$ cat config.mk
export PLATFORM = asap7
export DESIGN_NAME = led_scan_controller
export DESIGN_NICKNAME = d
export VERILOG_FILES = /design/src/rtl/led_scan_pkg.sv /design/src/rtl/led_scan_controller_dwell_timer.sv /design/src/rtl/led_scan_controller.sv
export SDC_FILE = /design/constraint.sdc
export NUM_CORES = 1
export LEC_CHECK = 0
export BUFFER_PORTS_ARGS = -buffer_cell BUFx3_ASAP7_75t_R
export CAP_MARGIN = 30
export CORE_MARGIN = 2
export CORE_UTILIZATION = 51
export CORNER = BC
export CTS_CLUSTER_DIAMETER = 40
export DETAILED_ROUTE_END_ITERATION = 10
export PLACE_DENSITY = 0.78
export SLEW_MARGIN = 0
export SYNTH_ARGS = -nofsm -noshare
export SYNTH_HDL_FRONTEND = slang
export SYNTH_SLANG_ARGS = --single-unit
$ cat constraint.sdc
# times in ps, capacitances in fF
create_clock -name clk -period 200 [get_ports clk]
set_clock_uncertainty 20 [all_clocks]
set_input_delay 20 -clock clk [delete_from_list [all_inputs] [get_ports clk]]
set_output_delay 20 -clock clk [all_outputs]
set_load 1 [all_outputs]
$ cat src/rtl/led_scan_pkg.sv
// Shared types and defaults for the LED column-scan controller.
package led_scan_pkg;

  typedef enum logic [1:0] {
    S_IDLE  = 2'd0,
    S_BLANK = 2'd1,
    S_DRIVE = 2'd2
  } scan_state_t;

  localparam int DEF_N            = 8;
  localparam int DEF_DWELL_CYCLES = 1000;
  localparam int DEF_BLANK_CYCLES = 16;

  function automatic int max_int(input int a, input int b);
    return (a > b) ? a : b;
  endfunction

endpackage

$ cat src/rtl/led_scan_controller_dwell_timer.sv
// Up-counter that measures clocks spent in the current scan state; done marks
// the final clock (count == limit-1) of the interval.
module dwell_timer #(
  parameter int TW = 4
) (
  input  logic          clk,
  input  logic          rst,
  input  logic          clr,
  input  logic [TW-1:0] limit,
  output logic [TW-1:0] count,
  output logic          done
);

  logic [TW-1:0] r_count;

  // clr restarts the count for the clock that follows.
  always_ff @(posedge clk or negedge rst) begin
    if (!rst) begin
      r_count <= {TW{1'b0}};
    end else if (clr) begin
      r_count <= {TW{1'b0}};
    end else begin
      r_count <= r_count + TW'(1);
    end
  end

  assign count = r_count;
  assign done  = (r_count == (limit - TW'(1)));

endmodule

$ cat src/rtl/led_scan_controller.sv
// Column-scan sequencer with a double-buffered frame store feeding the LED
// matrix driver; new grids are swapped in only at frame boundaries or while idle.
module led_scan_controller
  import led_scan_pkg::*;
#(
  parameter int N            = DEF_N,
  parameter int DWELL_CYCLES = DEF_DWELL_CYCLES,
  parameter int BLANK_CYCLES = DEF_BLANK_CYCLES
) (
  input  logic                 clk,
  input  logic                 rst,
  input  logic                 scan_en,
  input  logic [N*N-1:0]       cells_in,
  input  logic                 cells_valid,
  output logic                 cells_ready,
  output logic                 ena,
  output logic [$clog2(N):0]   x,
  output logic [N*N-1:0]       cells,
  output logic                 frame_done
);

  localparam int            TW       = $clog2(max_int(DWELL_CYCLES, BLANK_CYCLES) + 1);
  localparam int            XW       = $clog2(N) + 1;
  localparam logic [TW-1:0] DWELL_L  = TW'(DWELL_CYCLES);
  localparam logic [TW-1:0] BLANK_L  = TW'(BLANK_CYCLES);
  localparam logic [XW-1:0] X_LAST   = XW'(N - 1);
  localparam bit            BLANK_EN = (BLANK_CYCLES > 0);

  scan_state_t    r_state, w_state_next;
  logic [XW-1:0]  r_x, w_x_next;
  logic           r_ena, r_frame_done, w_fd_next;
  logic           w_clr, w_done;
  logic [TW-1:0]  w_limit, w_count, w_count_next;
  logic [N*N-1:0] r_pending, r_display;
  logic           r_pending_full, r_cells_ready;
  logic           w_accept, w_swap;

  dwell_timer #(.TW(TW)) u_timer (
    .clk   (clk),
    .rst   (rst),
    .clr   (w_clr),
    .limit (w_limit),
    .count (w_count),
    .done  (w_done)
  );

  assign w_limit = (r_state == S_BLANK) ? BLANK_L : DWELL_L;

  // Next state, next column and timer restart; frame_done is predicted one
  // clock early so the registered pulse lands on the last drive clock.
  always_comb begin
    w_state_next = r_state;
    w_x_next     = r_x;
    w_clr        = 1'b0;
    if (!scan_en) begin
      w_state_next = S_IDLE;
      w_x_next     = {XW{1'b0}};
      w_clr        = 1'b1;
    end else begin
      case (r_state)
        S_IDLE: begin
          w_state_next = BLANK_EN ? S_BLANK : S_DRIVE;
          w_x_next     = {XW{1'b0}};
          w_clr        = 1'b1;
        end
        S_BLANK: begin
          if (w_done) begin
            w_state_next = S_DRIVE;
            w_clr        = 1'b1;
          end else begin
            w_state_next = S_BLANK;
          end
        end
        S_DRIVE: begin
          if (w_done) begin
            w_state_next = BLANK_EN ? S_BLANK : S_DRIVE;
            w_x_next     = (r_x == X_LAST) ? {XW{1'b0}} : (r_x + XW'(1));
            w_clr        = 1'b1;
          end else begin
            w_state_next = S_DRIVE;
          end
        end
        default: begin
          w_state_next = S_IDLE;
          w_x_next     = {XW{1'b0}};
          w_clr        = 1'b1;
        end
      endcase
    end
    w_count_next = w_clr ? {TW{1'b0}} : (w_count + TW'(1));
    w_fd_next    = (w_state_next == S_DRIVE) && (w_x_next == X_LAST) &&
                   (w_count_next == (DWELL_L - TW'(1)));
  end

  // Scan registers; ena tracks the state being entered so it is registered.
  always_ff @(posedge clk or negedge rst) begin
    if (!rst) begin
      r_state      <= S_IDLE;
      r_x          <= {XW{1'b0}};
      r_ena        <= 1'b0;
      r_frame_done <= 1'b0;
    end else begin
      r_state      <= w_state_next;
      r_x          <= w_x_next;
      r_ena        <= (w_state_next == S_DRIVE);
      r_frame_done <= w_fd_next;
    end
  end

  assign w_accept = cells_valid & r_cells_ready;
  assign w_swap   = r_pending_full & (r_frame_done | (r_state == S_IDLE));

  // Frame store; accept and swap are mutually exclusive since ready is low while full.
  always_ff @(posedge clk or negedge rst) begin
    if (!rst) begin
      r_pending      <= {(N*N){1'b0}};
      r_display      <= {(N*N){1'b0}};
      r_pending_full <= 1'b0;
      r_cells_ready  <= 1'b1;
    end else if (w_accept) begin
      r_pending      <= cells_in;
      r_pending_full <= 1'b1;
      r_cells_ready  <= 1'b0;
    end else if (w_swap) begin
      r_display      <= r_pending;
      r_pending_full <= 1'b0;
      r_cells_ready  <= 1'b1;
    end else begin
      r_pending_full <= r_pending_full;
      r_cells_ready  <= r_cells_ready;
    end
  end

  assign ena         = r_ena;
  assign x           = r_x;
  assign cells       = r_display;
  assign cells_ready = r_cells_ready;
  assign frame_done  = r_frame_done;

endmodule

# Word level (Yosys, flattened, before mapping)
# Index checks and enable logic that the tools add are counted.
[classes]
n_reduce_logical = 6
muxes = 17
bitwise = 4
n_eq_ne = 7
add_sub_neg = 3
[op_table]
columns = ["cell", "n"]
rows = [
  ["$mux W10", 2],
  ["$mux W4", 3],
  ["$add A10 B1 Y10 const B", 1],
  ["$eq A10 B10 Y1", 1],
  ["$eq A10 B10 Y1 const B", 1],
  ["$sub A10 B1 Y10 const B", 1],
  ["$eq A4 B3 Y1 const B", 2],
  ["$pmux W4 S2", 1],
  ["$mux W1", 7],
  ["$mux W2", 3],
  ["$pmux W2 S3", 1],
  ["$add A4 B1 Y4 const B", 1],
  ["$eq A2 B2 Y1 const B", 2],
  ["$and A1 B1 Y1", 2],
  ["$eq A2 B1 Y1 const B", 1],
  ["$logic_and A1 B1 Y1", 2],
  ["$logic_not A2 Y1", 1],
  ["$reduce_and A2 Y1", 1],
  ["$reduce_bool A2 Y1", 1],
  ["$reduce_or A2 Y1", 1],
  ["$not A1 Y1", 1],
  ["$or A1 B1 Y1", 1],
]
[word_totals]
in_bits = 68
reg_bits = 148

# Depth between registers and ports, before layout
# Gate-level depths: netlist of the first run.
[logic_depth]
word_depth = 10
mapped_depth = 7
mapped_depth_nobuf = 6

# Hierarchy
# Synthesis of the first run repeated with hierarchy kept, for this count alone.
[unflattened]
cells_unflattened = 617
area_unflattened_um2 = 95.630
[by_module_without_submodules]
columns = ["mod", "area_each_um2", "seq_area_each_um2", "n_inst", "cells_each"]
rows = [
  ["led_scan_controller", 84.097, 51.934, 1, 529],
  ["dwell_timer", 11.533, 3.791, 1, 88],
]

# Worst setup path before layout of the first run
# Ideal clock, no wire load.
[synth_timing]
path_kind = "reg2reg"
start = "register u_timer.r_count[0], in the netlist u_timer.count[0]"
end = "register u_timer.r_count[9], in the netlist u_timer.count[9]"
synth_period_minus_slack_ps = 225.9
path_slack_ps = -25.9
setup_time_ps = 14.5
arrival_time_ps = 191.3
t_required_ps = 165.5
stages_incl_launch_ff = 7
n_path_buf = 0
cell_sequence = "DFFASRHQNx1 > OR4x1 > OR3x1 > OR2x2 > OR3x1 > XNOR2x1 > AND2x4"
[synth_between]
elab_chain_cells = 5
elab_cells_between_ends = 6
classes_between = "add/sub: 1; eq/ne: 1; mux: 4"
[synth_rtl]
columns = ["element", "line_no", "text"]
rows = [
  ["start: declaration", "led_scan_controller_dwell_timer.sv:14", "logic [TW-1:0] r_count;"],
  ["start signal: assignment", "led_scan_controller_dwell_timer.sv:19", "r_count <= {TW{1'b0}};"],
  ["start signal: assignment", "led_scan_controller_dwell_timer.sv:21", "r_count <= {TW{1'b0}};"],
  ["start signal: assignment", "led_scan_controller_dwell_timer.sv:23", "r_count <= r_count + TW'(1);"],
  ["parallel branches: the longest is 4 deep, another holds $add A10 B1 Y10", "n/a", ""],
  ["$mux W10 *", "n/a", ""],
  ["via w_count_next[9]", "led_scan_controller.sv:33", "logic [TW-1:0] w_limit, w_count, w_count_next;"],
]
# Mark *: on every way through the listed nets, which the timed path passes.
# A chain may end at the register's enable or synchronous reset.

# Worst setup path in the final report of the first run
[layout_timing]
start = "register r_state[0]"
end = "register u_timer.r_count[4], in the netlist u_timer.count[4]"
[layout_between]
elab_chain_cells = 8
elab_cells_between_ends = 10
classes_between = "add/sub: 1; eq/ne: 3; mux: 5; reduce/logical: 1"
[layout_rtl]
columns = ["element", "line_no", "text"]
rows = [
  ["start: declaration", "led_scan_controller.sv:29", "scan_state_t r_state, w_state_next;"],
  ["start signal: assignment", "led_scan_controller.sv:103", "r_state <= w_state_next;"],
  ["$eq A2 B1 Y1", "led_scan_controller.sv:47, led_scan_controller.sv:60", ""],
  ["$mux W10", "led_scan_controller.sv:47", "assign w_limit = (r_state == S_BLANK) ? BLANK_L : DWELL_L;"],
  ["$sub A10 B1 Y10", "led_scan_controller_dwell_timer.sv:28", "assign done = (r_count == (limit - TW'(1)));"],
  ["$eq A10 B10 Y1", "led_scan_controller_dwell_timer.sv:28", ""],
  ["$mux W1", "led_scan_controller.sv:67, led_scan_controller.sv:75", ""],
  ["$mux W1 *", "n/a", ""],
  ["$mux W1 *", "led_scan_controller.sv:55", "if (!scan_en) begin"],
  ["$mux W10 *", "n/a", ""],
  ["via w_count_next[4]", "led_scan_controller.sv:33", ""],
]
# The timed path passes the listed nets; every way through them passes the cells marked *.

==> results of run 1 <==
## where the power goes
part           leakage (uW)  switching, uW  internal, uW
Combinational        0.0598            811          1230
Sequential           0.0171            317          1780
Clock               0.00477            441           662
## cell usage in the layout, fill, tap and decap left out, types with 3 or more instances in the layout
cell type	count
BUFx2	330
BUFx3	182
DFFASRHQNx1	147
TIEHIx1	147
INVx1	73
NAND2x1	70
OA21x2	68
NOR2x1	67
AO21x1	63
BUFx10	16
BUFx6f	16
AND3x1	9
AND2x4	6
AND2x2	6
BUFx12f	5
INVx2	4
OR3x1	4
NAND2x2	3
AND5x2	3
OR2x2	3
OAI21x1	3
XNOR2x1	3
BUFx4	3
INVx3	3
BUFx8	3
BUFx12	3
BUFx4f	3
## logic make-up after synthesis
group                     count (synthesis)  synth area share, %
buffers and inverters                   105                 5.94
xor gates and xnor gates                  5                0.921
AOI/OAI and AO/OA                       140                 14.7
other                                     1               0.0476
and+or+nand+nor                         180                 17.7
DFF                                     147                 60.7
## worst max-delay path, cell delays in order (launching register included)
cell,delay [ps]
DFFASRHQNx1,51
INVx2,16
BUFx6f,16
NAND2x1,8
AOI21x1,12
OR2x2,20
BUFx6f,14
AND2x4,17
AND3x1,19
## layout make-up
type / instances / area, sq um / area share, %
sequential: 147 / 55.7 / 37.2
timing repair buffer: 537 / 44.1 / 29.4
multi-input combinational: 328 / 32.1 / 21.4
tie: 147 / 6.43 / 4.29
clock buffer: 24 / 4.67 / 3.11
inverter: 77 / 3.43 / 2.29
tap: 98 / 2.86 / 1.91
clock inverter: 6 / 0.510 / 0.341
## worst min path at each step
stage	to	from	cells past startpoint	slack (ps)
floorplan	cells_ready	rst	0	-26
global placement	r_pending[27]	cells_in[27]	2	14
detailed placement	r_pending[51]	cells_in[51]	2	14
CTS	r_pending[60]	cells_in[60]	5	-16
global route	r_pending[34]	cells_in[34]	6	-0.05
finish	cells[28]	rst	5	0.7
## state kept, by name, indices dropped and copies added, names as in the netlist
signal / count
frame_done: 1
cells: 64
ena: 1
r_pending: 64
cells_ready: 1
r_pending_full: 1
r_state: 1
x: 4
u_timer.count: 10
## per-layer routing
| layer | global-route usage [%] | vias up | wire length, microns |
|---|---|---|---|
| M6 | 0 | 2 | 0 |
| M5 | 3.21 | 2 | 109 |
| M4 | 3.12 | 124 | 274 |
| M2 | 18.0 | 4444 | 829 |
| M1 | - | 3030 | - |
| M7 | 0 | - | 2 |
| M3 | 20.6 | 644 | 1570 |
## timing repair
item | in CTS | in global routing
cloned | 0 | 12
setup endpoints to repair | 34 | 70
endpoints found under the hold margin | 225 | 64
hold buffers | 205 | 124
resized for setup | 6 | 24
setup buffers | 9 | 3
pin swaps | 12 | 11
## stage by stage
step / instances / util [%] / cell area (sq um) / total power [uW] / hold slack (ps)
floorplan: 724 / - / 98.6 / 3080 / -25.8
global placement: 981 / 66.0 / 117 / 3630 / 14.0
detailed placement: 981 / 66.0 / 117 / 3660 / 14.0
CTS: 1225 / 78.2 / 138 / 5080 / -16.4
global route: 1364 / 84.9 / 150 / 5380 / -0.0473
finish: 1364 / 84.9 / 150 / 5250 / 0.730
==> flow_metrics.env, run 1 <==
export IMPL_initial_core_util_pct=52.0
export IMPL_syn_inst=578
export IMPL_drc=0
export IMPL_clk_pin_slew_ps=12
export IMPL_post_synth_num_cell_types=28
export IMPL_crit_required_ps=227
export IMPL_die_x_microns=17.4
export IMPL_rows=49
export IMPL_synthArstFlopShare_pct=100
export IMPL_diodes=0
export IMPL_r2r_start="r_state[0]"
export IMPL_seq_area_frac_synth_pct=60.7
export IMPL_drt_pass1_iter_count=4
export IMPL_tns_ps=-97.3
export IMPL_arrival_ps=238
export IMPL_cts_max_level=4
export IMPL_fillCellCount=565
export IMPL_max_slew_margin_pct=60.7
export IMPL_period_share_pct=106
export IMPL_yosysMostFrequentCell="DFFASRHQNx1"
export IMPL_cts_sinks=147
export IMPL_numCtsBuffers=17
export IMPL_port_buffer_count=138
export IMPL_io_pins=139
export IMPL_cts_path_max_buffers=2
export IMPL_rrSetupSlack_ps=-11
export IMPL_grt_pass1_vias=7276
export IMPL_layout_drive_gt1_share_pct=52.8
export IMPL_die_y_microns=17.4
export IMPL_vias=8246
export IMPL_period_needed_ps=211
export IMPL_worstSetupStartpointType="flop"
export IMPL_die_area_sq_um=303
export IMPL_final_setup_viol_count=15
export IMPL_r2r_end="u_timer.count[4]"
export IMPL_routedWlPerCell_microns=2.04
export IMPL_slew_violations=0
export IMPL_drtAntennaViolNets=0
export IMPL_place_gp_congestion=0.573
export IMPL_max_vdd_ir_drop_uv=10500
export IMPL_endpoint_kind="flop"
export IMPL_status="complete, but fails checks"
export IMPL_avgSynthCellArea_sq_um=0.159
export IMPL_preCtsSetupSlack_ps=-9.18
export IMPL_drt_total_wl_mm=2.79
export IMPL_clkLatencyLatePin_ps=62
export IMPL_grt_pass1_wl_mm=3.65
export IMPL_grt_max_degree=34
export IMPL_synthFlopType="DFFASRHQNx1"
export IMPL_yosys_warnings=1
export IMPL_rsz0062_at_grt="yes"
export IMPL_violations="setup timing"
export IMPL_fmax_ghz=4.73
export IMPL_final_nets=1323
export IMPL_synth_top_area_share_pct=60.7
export IMPL_via_per_inst=6.05
export IMPL_area_growth_pct=63.1
export IMPL_power_density_mw_per_mm2=35000
export IMPL_cts_root_buf="BUFx4"
export IMPL_hold_viol_final=0
export IMPL_critPathKind="reg -> reg"
export IMPL_setup_ws_ps=-11.3
export IMPL_coreArea_sq_um=176
export IMPL_yosysTopAreaCell="DFFASRHQNx1"
export IMPL_synth_ff_latch_count=147
export IMPL_netlist_area_sq_um=91.8
export IMPL_globalRouteTotalUtil_pct=9.27
export IMPL_endpoint="u_timer.count[4]"
export IMPL_synth_commonest_cells="DFFASRHQNx1 (147), INVx1 (75), NAND2x1 (73)"
export IMPL_leakagePower_uw=0.0817
export IMPL_crit_path_start="r_state[0]"
export IMPL_reg2reg_depth=8
export IMPL_grt_ovfl_total=0
export IMPL_drv_cap=0
export IMPL_ys_top_cells_by_area="DFFASRHQNx1 (61%), OA21x2 (7.6%), NAND2x1 (7.0%), NOR2x1 (6.4%), AO21x1 (6.1%)"
export IMPL_dp_hpwl_mm=1.47
export IMPL_cts_tree="built"
export IMPL_critPathMaxFanout=6
export IMPL_hp_class="in -> async"
export IMPL_drtIter0Drc=180
export IMPL_tightest_slew_ps=126
(Power assumes the default switching activity.)
==> inputs of run 2 (changes only) <==
--- a/config.mk
+++ b/config.mk
@@ -7,12 +7,14 @@
 export LEC_CHECK = 0
 export BUFFER_PORTS_ARGS = -buffer_cell BUFx3_ASAP7_75t_R
 export CAP_MARGIN = 30
+export CELL_PAD_IN_SITES_DETAIL_PLACEMENT = 0
+export CELL_PAD_IN_SITES_GLOBAL_PLACEMENT = 1
 export CORE_MARGIN = 2
-export CORE_UTILIZATION = 51
+export CORE_UTILIZATION = 41
 export CORNER = BC
 export CTS_CLUSTER_DIAMETER = 40
 export DETAILED_ROUTE_END_ITERATION = 10
-export PLACE_DENSITY = 0.78
+export PLACE_DENSITY_LB_ADDON = 0.1
 export SLEW_MARGIN = 0
 export SYNTH_ARGS = -nofsm -noshare
 export SYNTH_HDL_FRONTEND = slang
==> run 2 against run 1 <==
Against the previous run: the run still ends with setup timing unresolved; critical path depth decreased by 3; hold slack improved by 1.6 ps; critical path type unchanged; sequential share of layout area decreased by 0.86 points; cell count increased by 1.4%.
==> flow_metrics.env, run 2 (same netlist as run 1, synthesis figures left out) <==
export IMPL_status="complete, but fails checks"
export IMPL_violations="setup timing"
export IMPL_die_area_sq_um=360
export IMPL_min_from="cells_valid"
export IMPL_clk_pin_slew_ps=14
export IMPL_critPathKind="reg -> reg"
export IMPL_routedWlPerCell_microns=1.70
export IMPL_layout_drive_gt1_share_pct=56.4
export IMPL_area_growth_pct=67.0
export IMPL_drt_pass1_iter_count=3
export IMPL_vias=7794
export IMPL_grt_pass1_wl_mm=3.41
export IMPL_whs_path_depth=5
export IMPL_hold_viol_final=0
export IMPL_final_setup_viol_count=53
export IMPL_dp_hpwl_mm=1.48
export IMPL_fillCellCount=1107
export IMPL_place_gp_congestion=0.556
export IMPL_grt_ovfl_total=0
export IMPL_setup_ws_ps=-10.7
export IMPL_arrival_ps=237
export IMPL_rows=54
export IMPL_drv_cap=0
export IMPL_r2r_start="ena"
export IMPL_crit_required_ps=226
export IMPL_drtAntennaViolNets=0
export IMPL_endpoint_kind="flop"
export IMPL_slew_violations=0
export IMPL_r2r_end="cells[36]"
export IMPL_cts_root_buf="BUFx4"
export IMPL_worstSetupStartpointType="flop"
export IMPL_finalPower_uw=5220
export IMPL_drc=0
export IMPL_min_delay_worst_endpoint="r_pending[22]"
export IMPL_max_vdd_ir_drop_uv=11100
export IMPL_leakagePower_uw=0.0854
export IMPL_die_x_microns=19.0
export IMPL_port_buffer_count=138
export IMPL_preCtsSetupSlack_ps=-14.0
export IMPL_cts_tree="built"
export IMPL_coreArea_sq_um=217
export IMPL_clkLatencyLatePin_ps=62
export IMPL_period_needed_ps=211
export IMPL_io_pins=139
export IMPL_cts_sinks=147
export IMPL_final_util_pct=70.6
export IMPL_drt_total_wl_mm=2.35
export IMPL_via_per_inst=5.64
export IMPL_cts_path_max_buffers=2
export IMPL_hold_ws_ps=2.29
export IMPL_cpMaxStageDelayCell="DFFASRHQNx1"
export IMPL_diodes=0
export IMPL_cp_slowest_stage_delay_ps=56
export IMPL_cts_max_level=4
export IMPL_initial_core_util_pct=42.3
export IMPL_tightest_slew_ps=59.0
export IMPL_die_y_microns=19.0
export IMPL_numCtsBuffers=17
export IMPL_grt_max_degree=28
export IMPL_drtIter0Drc=102
export IMPL_power_density_mw_per_mm2=34000
export IMPL_rsz0062_at_grt="yes"
export IMPL_reg2reg_depth=5
export IMPL_globalRouteTotalUtil_pct=7.21
export IMPL_max_slew_margin_pct=81.6
export IMPL_fmax_ghz=4.75
export IMPL_grt_pass1_vias=6954
export IMPL_rrSetupSlack_ps=-11
export IMPL_hp_class="in -> reg"
export IMPL_mostFrequentLayoutCells="BUFx2 (339), BUFx3 (179), DFFASRHQNx1 (147), TIEHIx1 (147), INVx1 (73)"
export IMPL_final_common_cell="BUFx2"
export IMPL_period_share_pct=105
export IMPL_final_nets=1330
export IMPL_path_cells="AO21x2 > AND3x4 > BUFx12f > NAND2x2 > OA21x2"
export IMPL_critPathMaxFanout=8
run 2: through the flow:
stage / cell area (sq um) / std cells / TNS, ps
floorplan: 98.6 / 724 / -113
global placement: 117 / 989 / -268
detailed placement: 117 / 989 / -380
CTS: 138 / 1234 / -63.6
global route: 153 / 1383 / -456
finish: 153 / 1383 / -251
run 2: report_power, final:
group	switching (uW)	total, uW	leakage, uW	internal, uW
sequential	358	2140	0.0171	1780
clock	480	1070	0.00463	591
combinational	767	2010	0.0637	1240
run 2: timing repair:
item,CTS,global route
endpoints found under the setup margin,76,69
hold buffers,207,131
setup buffers,6,9
pin swaps,12,8
gates resized for setup,7,61
gates cloned,1,9
endpoints found under the hold margin,233,64
run 2: final cells by class:
class                           instances  area, sq um  share of cell area, %
Multi-Input combinational cell        327         34.2                   22.3
Clock inverter                         12         1.56                   1.02
Sequential cell                       147         55.7                   36.3
Tie cell                              147         6.43                   4.19
Timing Repair Buffer                  545         44.9                   29.3
Tap cell                              108         3.15                   2.05
Clock buffer                           20         3.95                   2.58
Inverter                               77         3.43                   2.23
run 2: how the worst max path moves through the flow:
stage | from | endpoint | slack (ps) | depth (start not counted)
2_1_floorplan | u_timer.count[0] | u_timer.count[9] | -23 | 6
3_3_place_gp | ena | frame_done | -12 | 6
3_5_place_dp | ena | frame_done | -14 | 6
4_1_cts | u_timer.count[3] | u_timer.count[6] | -8 | 8
5_1_grt | u_timer.count[6] | x[2] | -12 | 7
6_report | ena | cells[36] | -11 | 5
run 2: critical path, delay by kind of cell (launching register included):
| kind | cells | cell delay [ps] |
|---|---|---|
| flops | 1 | 56 |
| simple gates | 2 | 39 |
| compound gates | 2 | 49 |
| buf+inv | 1 | 21 |
run 2: layer usage:
layer  wire length (microns)  global-route usage (%)  vias up
M1                         -                       -     3042
M2                       849                    15.3     4262
M3                      1190                    14.7      393
M4                       200                    2.71       97
M5                       102                    2.57        0
M6                         0                       0        0
M7                         0                       0        -
